===== config.mk =====
export PLATFORM = asap7
export DESIGN_NAME = gated_edge_counter
export DESIGN_NICKNAME = d
export VERILOG_FILES = /design/src/rtl/freq_cnt_pkg.sv /design/src/rtl/sync_edge_det.sv /design/src/rtl/gated_edge_counter.sv
export SDC_FILE = /design/constraint.sdc
export NUM_CORES = 1
export LEC_CHECK = 0
export ABC_AREA = 1
export BUFFER_PORTS_ARGS = -buffer_cell BUFx2_ASAP7_75t_R
export CAP_MARGIN = 20
export CORE_UTILIZATION = 64
export CORNER = BC
export CTS_CLUSTER_SIZE = 28
export DETAILED_ROUTE_END_ITERATION = 8
export GPL_TIMING_DRIVEN = 0
export PLACE_DENSITY = 0.91
export RECOVER_POWER = 100
export REMOVE_ABC_BUFFERS = 1
export SYNTH_ARGS = -nofsm -noshare
export SYNTH_HDL_FRONTEND = slang
export SYNTH_HIERARCHICAL = 1
export SYNTH_MINIMUM_KEEP_SIZE = 0
export SYNTH_SLANG_ARGS = --single-unit

===== constraint.sdc =====
# times in ps, capacitances in fF
create_clock -name clock -period 390 [get_ports clock]
set_input_delay 39 -clock clock [delete_from_list [all_inputs] [get_ports clock]]
set_output_delay 39 -clock clock [all_outputs]
set_load 5 [all_outputs]

===== src/rtl/freq_cnt_pkg.sv =====
// Shared constants for the gated edge counter.
// FSM encoding and default widths.
package freq_cnt_pkg;

  localparam int DEF_CNT_W       = 32;
  localparam int DEF_SYNC_STAGES = 2;

  localparam logic [1:0] IDLE  = 2'd0;
  localparam logic [1:0] ARMED = 2'd1;
  localparam logic [1:0] COUNT = 2'd2;

endpackage


===== src/rtl/sync_edge_det.sv =====
// Multi-flop synchronizer with one delay flop.
// Produces synced level plus single-cycle rise/fall.
module sync_edge_det
  import freq_cnt_pkg::*;
#(
  parameter int SYNC_STAGES = DEF_SYNC_STAGES
) (
  input  logic clock,
  input  logic reset,
  input  logic d,
  output logic level,
  output logic rise,
  output logic fall
);

  logic [SYNC_STAGES-1:0] sync_q;
  logic                   level_d;

  always_ff @(posedge clock) begin
    if (!reset) begin
      sync_q  <= '0;
      level_d <= 1'b0;
    end else begin
      sync_q  <= {sync_q[SYNC_STAGES-2:0], d};
      level_d <= sync_q[SYNC_STAGES-1];
    end
  end

  assign level = sync_q[SYNC_STAGES-1];
  assign rise  = level & ~level_d;
  assign fall  = ~level & level_d;

endmodule


===== src/rtl/gated_edge_counter.sv =====
// Counts sig_in rising edges per gate_in high phase.
// Define OVF_SAT_EN for saturating count and overflow flag.
module gated_edge_counter
  import freq_cnt_pkg::*;
#(
  parameter int CNT_W       = DEF_CNT_W,
  parameter int SYNC_STAGES = DEF_SYNC_STAGES
) (
  input  logic             clock,
  input  logic             reset,
  input  logic             enable,
  input  logic             gate_in,
  input  logic             sig_in,
  input  logic             result_ack,
  output logic [CNT_W-1:0] result,
  output logic             result_valid,
  output logic             overrun,
`ifdef OVF_SAT_EN
  output logic             overflow,
`endif
  output logic             busy
);

  localparam int PRIME_W = $clog2(SYNC_STAGES + 1);

  logic [1:0]       state;
  logic [CNT_W-1:0] count;
  logic [CNT_W-1:0] count_inc;
  logic [PRIME_W-1:0] prime_cnt;
  logic             primed;

  logic gate_lvl;
  logic gate_rise;
  logic gate_fall;
  logic sig_lvl;
  logic sig_rise;
  logic sig_fall;
  logic sig_unused;

`ifdef OVF_SAT_EN
  logic at_max;
  logic sat_hit;
`endif

  sync_edge_det #(
    .SYNC_STAGES(SYNC_STAGES)
  ) u_gate_sync (
    .clock(clock),
    .reset(reset),
    .d    (gate_in),
    .level(gate_lvl),
    .rise (gate_rise),
    .fall (gate_fall)
  );

  sync_edge_det #(
    .SYNC_STAGES(SYNC_STAGES)
  ) u_sig_sync (
    .clock(clock),
    .reset(reset),
    .d    (sig_in),
    .level(sig_lvl),
    .rise (sig_rise),
    .fall (sig_fall)
  );

  assign sig_unused = sig_lvl ^ sig_fall;

  // Cleared flops read as "gate low" until real samples arrive.
  assign primed = (prime_cnt == PRIME_W'(SYNC_STAGES));

  always_ff @(posedge clock) begin
    if (!reset) begin
      prime_cnt <= '0;
    end else if (!primed) begin
      prime_cnt <= prime_cnt + PRIME_W'(1);
    end
  end

`ifdef OVF_SAT_EN
  assign at_max = &count;
`endif

  always_comb begin
    count_inc = count + CNT_W'(1);
`ifdef OVF_SAT_EN
    if (at_max) count_inc = count;
`endif
  end

  always_ff @(posedge clock) begin
    if (!reset) begin
      state        <= IDLE;
      count        <= '0;
      result       <= '0;
      result_valid <= 1'b0;
      overrun      <= 1'b0;
`ifdef OVF_SAT_EN
      sat_hit      <= 1'b0;
      overflow     <= 1'b0;
`endif
    end else begin
      if (result_ack && result_valid) begin
        result_valid <= 1'b0;
        overrun      <= 1'b0;
`ifdef OVF_SAT_EN
        overflow     <= 1'b0;
`endif
      end
      if (!enable) begin
        state <= IDLE;
        count <= '0;
`ifdef OVF_SAT_EN
        sat_hit <= 1'b0;
`endif
      end else begin
        unique case (state)
          IDLE: begin
            count <= '0;
            if (primed && !gate_lvl) state <= ARMED;
          end
          ARMED: begin
            if (gate_rise) begin
              state <= COUNT;
              count <= CNT_W'(sig_rise);
`ifdef OVF_SAT_EN
              sat_hit <= 1'b0;
`endif
            end
          end
          COUNT: begin
            if (gate_fall) begin
              state        <= ARMED;
              result       <= count;
              result_valid <= 1'b1;
              if (result_valid && !result_ack) overrun <= 1'b1;
`ifdef OVF_SAT_EN
              overflow     <= sat_hit;
`endif
            end else if (sig_rise) begin
              count <= count_inc;
`ifdef OVF_SAT_EN
              sat_hit <= sat_hit | at_max;
`endif
            end
          end
          default: begin
            state <= IDLE;
            count <= '0;
          end
        endcase
      end
    end
  end

  assign busy = (state == ARMED) || (state == COUNT);

endmodule


==> out/metrics.cfg, run 1 <==
[status]
outcome=finished clean

[setup_path]
path_max_fanout=41
reg2regPathDepth=5
slowest_stage=AND3x1
worst-r2r-setup-slack_ps=36
crit_type=reg2reg
reg2reg_to=result[19]$_SDFFE_PN0P_
crit_required_ps=437
cp.arrival_ps=401
cpPeakStageDelay_ps=109
crit_chain=INVx4 -> NOR2x1 -> AND3x1 -> INVx1 -> OA21x2
cp-end-kind=register
crit_family=simple AND/OR/NAND/NOR gates
r2r-start=state[0]$_SDFFE_PN0P_
path_buf_inv=2
start_kind=register

[placement]
postPlaceCellArea_um2=57.2
gp_congestion=0.573
hpwl_um=633
dp.cells=530
portBuffers=40

[timing]
fin_crit_ps=354
relSlewSlack=0.325
finalHoldViolations=0
setup_viol=0
tightestPinTransition_ps=216
tns_ps=0
period_share=0.907
fin_skew_ps=5.45
fmax_mhz=2830
hold_ws_ps=13.3
slew_viol_final=0
rsz0062_at_grt=no

[floorplan]
die_height_um=11.1
dieArea_um2=124
boundaryPins=41
core-area_um2=80.8
start_util=0.661
rows=33
die-width_um=11.1

[clocking]
cts_buffers=9
cts_num_sinks=76
htreeDepth=3
cts-root-buf=BUFx2
clk_latency_ps=49
cts-resized-gates=0
cts_tree=done
cts_buffer_depth=2
clk_transition_reported_paths_ps=29

[cells_and_area]
final_common_cell=INVx1
drive_above_1_share=0.308
stdcell_count=547
diodes=0
nNetsFinal=483
layout_common_cells=INVx1 (87), DFFHQNx1 (76), NOR2x1 (64), OA21x2 (63), BUFx2 (51)
fin_area_um2=58.4
fill_cells=437
syn_to_final_growth_pct=9.31

[worst_hold_path]
hold_class=in2reg
hold_path_end=u_sig_sync/sync_q[0]$_SDFF_PN0_
holdPathStages=3
hp-start=sig_in

[yosys]
post_synth_instance_area_um2=53.4
syn_area_per_cell_um2=0.122
synth_warnings=34
syn_inst=437

[detailed_routing]
drtIter0Drc=54
num_vias=3493
wl_m3_um=420
firstDrtPassIters=4
drt-vias-per-instance=6.39
drc=0
drt_wl_total_um=872
drtAntennaViolNets=0
m2_length_um=341
wl_m4_um=83
wire_per_inst_um=1.59

[grt]
grt_usage=0.0903
grt_pass1_vias=3377
grt_overflow=0
grt_pass1_wl_mm=1.45
grt_max_degree=42

[power]
p_leak_nw=37.5
power.density_nw_per_um2=8370
p_total_mw=0.488
ir_drop_mv=2.34

[run]
max-cap-violations=0

## worst max-delay path by stage
stage	start	end	depth (start not counted)	slack [ps]
floorplan	state[0]$_SDFFE_PN0P_	result[0]$_SDFFE_PN0P_	5	95
global placement	state[0]$_SDFFE_PN0P_	result[17]$_SDFFE_PN0P_	5	47
detailed placement	state[0]$_SDFFE_PN0P_	result[12]$_SDFFE_PN0P_	5	44
CTS	state[0]$_SDFFE_PN0P_	result[13]$_SDFFE_PN0P_	5	46
global route	state[0]$_SDFFE_PN0P_	result[13]$_SDFFE_PN0P_	5	17
finish	state[0]$_SDFFE_PN0P_	result[19]$_SDFFE_PN0P_	5	36
## power by group
group          total (mW)  internal, mW  switching (mW)
logic              0.0144       0.00604         0.00831
clock network       0.178        0.0757           0.102
registers           0.296         0.294         0.00194
total               0.488         0.376           0.113
## metal layers
layer	up-vias	part of all wire	GRT usage
M1	1454	-	-
M2	1853	0.39	0.195
M3	157	0.48	0.183
M4	29	0.095	0.0278
M5	0	0.030	0.0336
M6	0	0	0
M7	-	0	0
## registers in the layout (all words and copies together), names as in the netlist
| signal | flops |
|---|---|
| count | 32 |
| result | 32 |
| prime_cnt | 2 |
| state | 2 |
| u_gate_sync/sync_q | 2 |
| u_sig_sync/sync_q | 2 |
| overrun | 1 |
| result_valid | 1 |
| u_gate_sync/level_d | 1 |
| u_sig_sync/level_d | 1 |
## metrics by stage
step | util | setup WS, ps
after global placement | 0.707 | 47.3
final | 0.722 | 36.3
after floorplan | - | 94.9
after global routing | 0.722 | 17.3
after detailed placement | 0.707 | 43.8
after CTS | 0.725 | 45.8
## worst min-delay path, delay by kind of cell
family,cells,cell delay [ps]
buf+inv,2,23
simple gates,1,14
## layout make-up
type / instances / area, µm² / share of cell area
Clock inverter: 3 / 0.219 / 0.00375
Tap cell: 66 / 1.92 / 0.0330
Clock buffer: 12 / 1.24 / 0.0212
Inverter: 89 / 3.98 / 0.0682
Timing Repair Buffer: 42 / 3.06 / 0.0525
Sequential cell: 76 / 22.2 / 0.380
Multi-Input combinational cell: 259 / 25.8 / 0.442
## timing repair
action | CTS | global route
hold buffers | 0 | 2
setup buffers | 0 | 0
hold endpoints to repair | 0 | 2
Power figures use the tool's default switching activity.
==> run 2: changes to the inputs <==
- CORE_ASPECT_RATIO: unset -> 0.7
- CORE_UTILIZATION: 64 -> 25
- PLACE_DENSITY: 0.91 -> 0.46
==> run 2 against run 1 <==
Register-to-register slack improved by 51 ps. Setup slack better by 51 ps. Die area is 120% higher. Fmax grew 17%. Routed wire length grew 23%. Combinational power about the same.
==> out/metrics.cfg, run 2 (same netlist as run 1, synthesis figures left out) <==
[setup_path]
cp.arrival_ps=348  ; -52 ps
cpMostUsedCell=INVx1
start_kind=register
r2r-start=u_gate_sync/sync_q[1]$_SDFF_PN0_
cpPeakStageDelay_ps=88  ; -21 ps
reg2reg_to=count[3]$_SDFFE_PN0P_
startpoint=u_gate_sync/sync_q[1]$_SDFF_PN0_
endpoint=count[3]$_SDFFE_PN0P_
worst-r2r-setup-slack_ps=87  ; +51 ps
slowest_stage=INVx1
reg2regPathDepth=7  ; +2
path_max_fanout=23  ; -44%
cp-end-kind=register
crit_type=reg2reg
crit_chain=NOR2x1 -> INVx1 -> NAND3x1 -> INVx1 -> OAI21x1 -> INVx1 -> OA211x2
crit_required_ps=435  ; about the same

[clocking]
cts_tree=done
cts_num_sinks=76  ; unchanged
cts_buffer_depth=2  ; unchanged
htreeDepth=3  ; unchanged
cts_buffers=9  ; unchanged
clk_transition_reported_paths_ps=18  ; -11 ps
cts-resized-gates=0  ; unchanged
clk_latency_ps=48  ; about the same
cts-root-buf=BUFx4
cts_hold_buffers=2  ; +2
cts_setup_buffers=0  ; unchanged

[placement]
hpwl_um=786  ; +24%
dp.cells=552  ; +4.2%
portBuffers=40  ; unchanged
gp_congestion=0.538  ; -6.0%

[floorplan]
dieArea_um2=277  ; +120%
die_height_um=14.2  ; +28%
boundaryPins=41  ; unchanged
start_util=0.258  ; -0.402
core-area_um2=207  ; +160%
die-width_um=19.5  ; +75%
rows=44  ; +33%

[power]
p_leak_nw=38.3  ; +2.3%
power.density_nw_per_um2=9310  ; +11%
ir_drop_mv=2.37  ; +1.4%

[cells_and_area]
nNetsFinal=484  ; +0.21%
diodes=0  ; unchanged
layout_common_cells=INVx1 (87), DFFHQNx1 (76), NOR2x1 (64), OA21x2 (63), BUFx2 (44)
drive_above_1_share=0.311  ; +0.00287
stdcell_count=571  ; +4.4%
final_common_cell=INVx1
syn_to_final_growth_pct=12.0
top_regs=count x32, result x32

[detailed_routing]
drt-vias-per-instance=6.11  ; -4.4%
drtIter0Drc=22  ; -59%
firstDrtPassIters=4  ; unchanged
drt_wl_total_mm=1.07  ; +23%
wire_per_inst_um=1.88  ; +18%
drtAntennaViolNets=0  ; unchanged
num_vias=3487  ; -0.17%
drc=0  ; unchanged

[timing]
relSlewSlack=0.423  ; +0.0980
finalHoldViolations=0  ; unchanged
slew_viol_final=0  ; unchanged
fmax_mhz=3300  ; +17%
tns_ps=0  ; unchanged
period_share=0.776  ; -0.131
rsz0062_at_grt=no
setup_viol=0  ; unchanged
fin_skew_ps=2.74  ; -2.70 ps
tightestPinTransition_ps=185  ; -31.4 ps
fin_crit_ps=303  ; -51.0 ps

[grt]
grt_pass1_vias=3255  ; -3.6%
grt_overflow=0  ; unchanged
grt_usage=0.0499  ; -0.0404
grt_max_degree=42  ; unchanged
grt_pass1_wl_mm=1.69  ; +17%

[run]
max-cap-violations=0  ; unchanged

[status]
outcome=finished clean

[worst_hold_path]
hold_class=in2reg

## run 2: changes by cell type in the layout (fill, tap and decap cells not counted), sizes merged
cell,delta
BUF,+4
INV,-2
## run 2: how the worst min path moves through the flow
| stage | startpoint | to | slack, ps | cells past startpoint |
|---|---|---|---|---|
| 5_1_grt | sig_in | u_sig_sync/sync_q[0]$_SDFF_PN0_ | 10 | 3 |
| 2_1_floorplan | u_gate_sync/sync_q[0]$_SDFF_PN0_ | u_gate_sync/sync_q[1]$_SDFF_PN0_ | 33 | 1 |
| 3_3_place_gp | u_gate_sync/sync_q[0]$_SDFF_PN0_ | u_gate_sync/sync_q[1]$_SDFF_PN0_ | 33 | 1 |
| 3_5_place_dp | u_sig_sync/sync_q[0]$_SDFF_PN0_ | u_sig_sync/sync_q[1]$_SDFF_PN0_ | 33 | 1 |
| 4_1_cts | gate_in | u_gate_sync/sync_q[0]$_SDFF_PN0_ | 12 | 3 |
| 6_report | gate_in | u_gate_sync/sync_q[0]$_SDFF_PN0_ | 14 | 3 |
## run 2: metal layers
metal / wire (µm) / vias to the layer above / global-route usage / share of wire
M1: - / 1457 / - / -
M2: 571 / 1876 / 0.132 / 0.53
M3: 381 / 130 / 0.0739 / 0.36
M4: 91 / 24 / 0.0245 / 0.085
M5: 28 / 0 / 0.0153 / 0.026
M6: 0 / 0 / 0 / 0
M7: 0 / - / 0 / 0
## run 2: critical path, delay by kind of cell, from the launching register on
family,cells,cell delay [ps]
compound gates,2,103
buf+inv,3,111
flops,1,52
simple gates,2,31
## run 2: final cells by class
class	count	area, µm²
clock buffer	15	2.13
clock inverter	1	0.0729
fill	981	147
inverter	89	3.98
multi-input combinational	259	25.8
sequential	76	22.2
tap	88	2.57
timing repair buffer	43	3.13
## run 2: power breakdown
group | switching [mW] | leakage (nW) | internal (mW)
logic | 0.00837 | 24.0 | 0.00605
clock network | 0.106 | 1.86 | 0.140
registers | 0.00186 | 12.5 | 0.295
## run 2: metrics by stage
| stage | cell area (µm²) | worst slack, ps | util | hold WS (ps) | power, mW |
|---|---|---|---|---|---|
| after floorplan | 52.3 | 94.9 | - | 32.6 | 0.317 |
| after global placement | 57.8 | 23.3 | 0.280 | 33.0 | 0.322 |
| after CTS | 60.2 | 23.5 | 0.291 | 11.7 | 0.562 |
| after global routing | 59.8 | 71.9 | 0.290 | 9.78 | 0.572 |
| after detailed placement | 57.8 | 19.5 | 0.280 | 33.3 | 0.322 |
| final | 59.8 | 87.2 | 0.290 | 13.9 | 0.557 |
==> run 3: changes to the inputs <==
- PLACE_DENSITY: 0.46 -> 0.48
- clock period: 390 -> 270 ps (I/O delays scaled with it)
==> run 3 against run 2 <==
Cell area increased by 0.63%. Utilization grew 0.18 points. Clock-buffer cell count fell by 2. Sequential power is 44% higher. Routed wire length decreased by 2.3%. Fmax grew 17%. Largest power group unchanged. Highest routed layer unchanged.
==> out/metrics.cfg, run 3 (same netlist as run 1, synthesis figures left out) <==
[setup_path]
cp.arrival_ps=305  ; -43 ps
crit_required_ps=316  ; -119 ps
cpPeakStageDelay_ps=56  ; -32 ps
reg2regPathDepth=7  ; unchanged
path_max_fanout=23  ; unchanged
crit_chain=NOR2x1 -> INVx1 -> NAND3x1 -> INVx1 -> OAI21x1 -> INVx2 -> OA211x2
cpMostUsedCell=INVx1
slowest_stage=INVx2
start_kind=register
crit_type=reg2reg
cp-end-kind=register

[run]
max-cap-violations=0  ; unchanged

[timing]
setup_viol=0  ; unchanged
fin_crit_ps=259  ; -44.1 ps
tns_ps=0  ; unchanged
tightestPinTransition_ps=124  ; -60.5 ps
period_share=0.958  ; +0.182
fin_skew_ps=3.02  ; +0.276 ps
finalHoldViolations=0  ; unchanged
relSlewSlack=0.612  ; +0.189
fmax_mhz=3870  ; +17%
worst_slack_ps=11.3  ; -75.9 ps
slew_viol_final=0  ; unchanged
rsz0062_at_grt=no

[cells_and_area]
top_regs=count x32, result x32
diodes=0  ; unchanged
syn_to_final_growth_pct=12.8
layout_common_cells=INVx1 (85), DFFHQNx1 (76), OA21x2 (63), NOR2x1 (62), BUFx2 (45)
fill_cells=963  ; -1.8%
drive_above_1_share=0.322  ; +0.0118
nNetsFinal=485  ; +0.21%
final_common_cell=INVx1

[clocking]
clk_latency_ps=48  ; about the same
cts_buffer_depth=2  ; unchanged
cts_buffers=9  ; unchanged
cts-root-buf=BUFx4
htreeDepth=3  ; unchanged
cts_setup_buffers=0  ; unchanged
cts_num_sinks=76  ; unchanged
cts_tree=done
clk_transition_reported_paths_ps=19  ; about the same

[status]
outcome=finished clean

[detailed_routing]
wl_m4_um=74  ; -19%
drt-vias-per-instance=6.15  ; +0.68%
num_vias=3517  ; +0.86%
drtAntennaViolNets=0  ; unchanged
drt_wl_total_mm=1.05  ; -2.3%
drc=0  ; unchanged
firstDrtPassIters=4  ; unchanged
drtIter0Drc=88  ; +300%
m2_length_um=544  ; -4.7%
wire_per_inst_um=1.83  ; -2.5%
wl_m3_um=398  ; +4.5%
top_layer=M5

[floorplan]
dieArea_um2=277  ; unchanged
die-width_um=19.5  ; unchanged
die_height_um=14.2  ; unchanged
boundaryPins=41  ; unchanged
core-area_um2=207  ; unchanged
rows=44  ; unchanged
start_util=0.258  ; unchanged

[placement]
gp_congestion=0.568  ; +5.5%
portBuffers=40  ; unchanged
preCtsSetupSlack_ps=-95.0  ; -114 ps
hpwl_um=774  ; -1.5%

[grt]
grt_pass1_vias=3308  ; +1.6%
grt_usage=0.0478  ; -0.00208
grt_pass1_wl_mm=1.64  ; -3.4%
grt_overflow=0  ; unchanged
grt_max_degree=42  ; unchanged

[power]
p_total_mw=0.824  ; +48%
p_leak_nw=38.7  ; +0.94%
ir_drop_mv=4.41  ; +86%
power.density_nw_per_um2=13700  ; +47%

[worst_hold_path]
holdPathStages=3  ; unchanged
hold_class=in2reg

==> run 3: cell types whose count changed in the layout (fill, tap and decap cells not counted) <==
| cell | before | now |
|---|---|---|
| BUFx4f | 2 | 0 |
| BUFx24 | 1 | 2 |
| INVx3 | 1 | 2 |
| INVx5 | 0 | 1 |
| NOR2x2 | 1 | 3 |
| NOR2x1 | 64 | 62 |
| AND3x1 | 19 | 18 |
| BUFx2 | 44 | 45 |
| AND3x2 | 0 | 1 |
| INVx1 | 87 | 85 |
| INVx2 | 0 | 2 |
| BUFx12 | 2 | 1 |
==> run 3: through the flow <==
stage,cell area [µm²],hold slack [ps],cells,utilization
after floorplan,52.3,27.6,424,-
after global placement,57.8,32.9,552,0.280
after detailed placement,57.8,33.1,552,0.280
after CTS,60.5,1.21,572,0.293
after global routing,60.2,0.425,572,0.291
final,60.2,2.79,572,0.291
==> run 3: layout make-up <==
type	count	area, µm²	area share
Timing Repair Buffer	44	3.21	0.0533
Sequential cell	76	22.2	0.368
Clock buffer	13	2.10	0.0349
Inverter	89	4.01	0.0666
Clock inverter	3	0.248	0.00412
Tap cell	88	2.57	0.0426
Multi-Input combinational cell	259	25.9	0.430
==> run 3: final timing paths <==
| kind | start | end | slack, ps |
|---|---|---|---|
| max | u_gate_sync/sync_q[1]$_SDFF_PN0_ | count[5]$_SDFFE_PN0P_ | 11 |
| min | result_ack | overrun$_SDFF_PN0_ | 3 |
| max reg2reg | u_gate_sync/sync_q[1]$_SDFF_PN0_ | count[5]$_SDFFE_PN0P_ | 11 |
| min reg2reg | u_sig_sync/sync_q[0]$_SDFF_PN0_ | u_sig_sync/sync_q[1]$_SDFF_PN0_ | 33 |
==> run 3: power by group <==
part           leakage [nW]  total (mW)  switching, mW  internal, mW
combinational          24.1      0.0216         0.0125       0.00905
clock                  2.05       0.374          0.161         0.214
sequential             12.5       0.428        0.00282         0.425
total                  38.7       0.824          0.176         0.648
==> run 3: per-layer routing <==
layer	global-route usage	vias up
M1	-	1459
M2	0.120	1901
M3	0.0765	130
M4	0.0227	27
M5	0.0151	0
M6	0	0
M7	0	-
==> run 3: worst max-delay path, delay by kind of cell, from the launching register on <==
family / cells / cell delay, ps
AND/OR/NAND/NOR: 2 / 30
AO/OA/AOI/OAI: 2 / 87
flip-flops: 1 / 53
buffers and inverters: 3 / 78
==> run 3: repair_timing <==
item / 4_1_cts / 5_1_grt
gates resized for setup: 3 / 1
hold endpoints to repair: 2 / 0
endpoints found under the setup margin: 47 / 1
hold buffers: 4 / 0
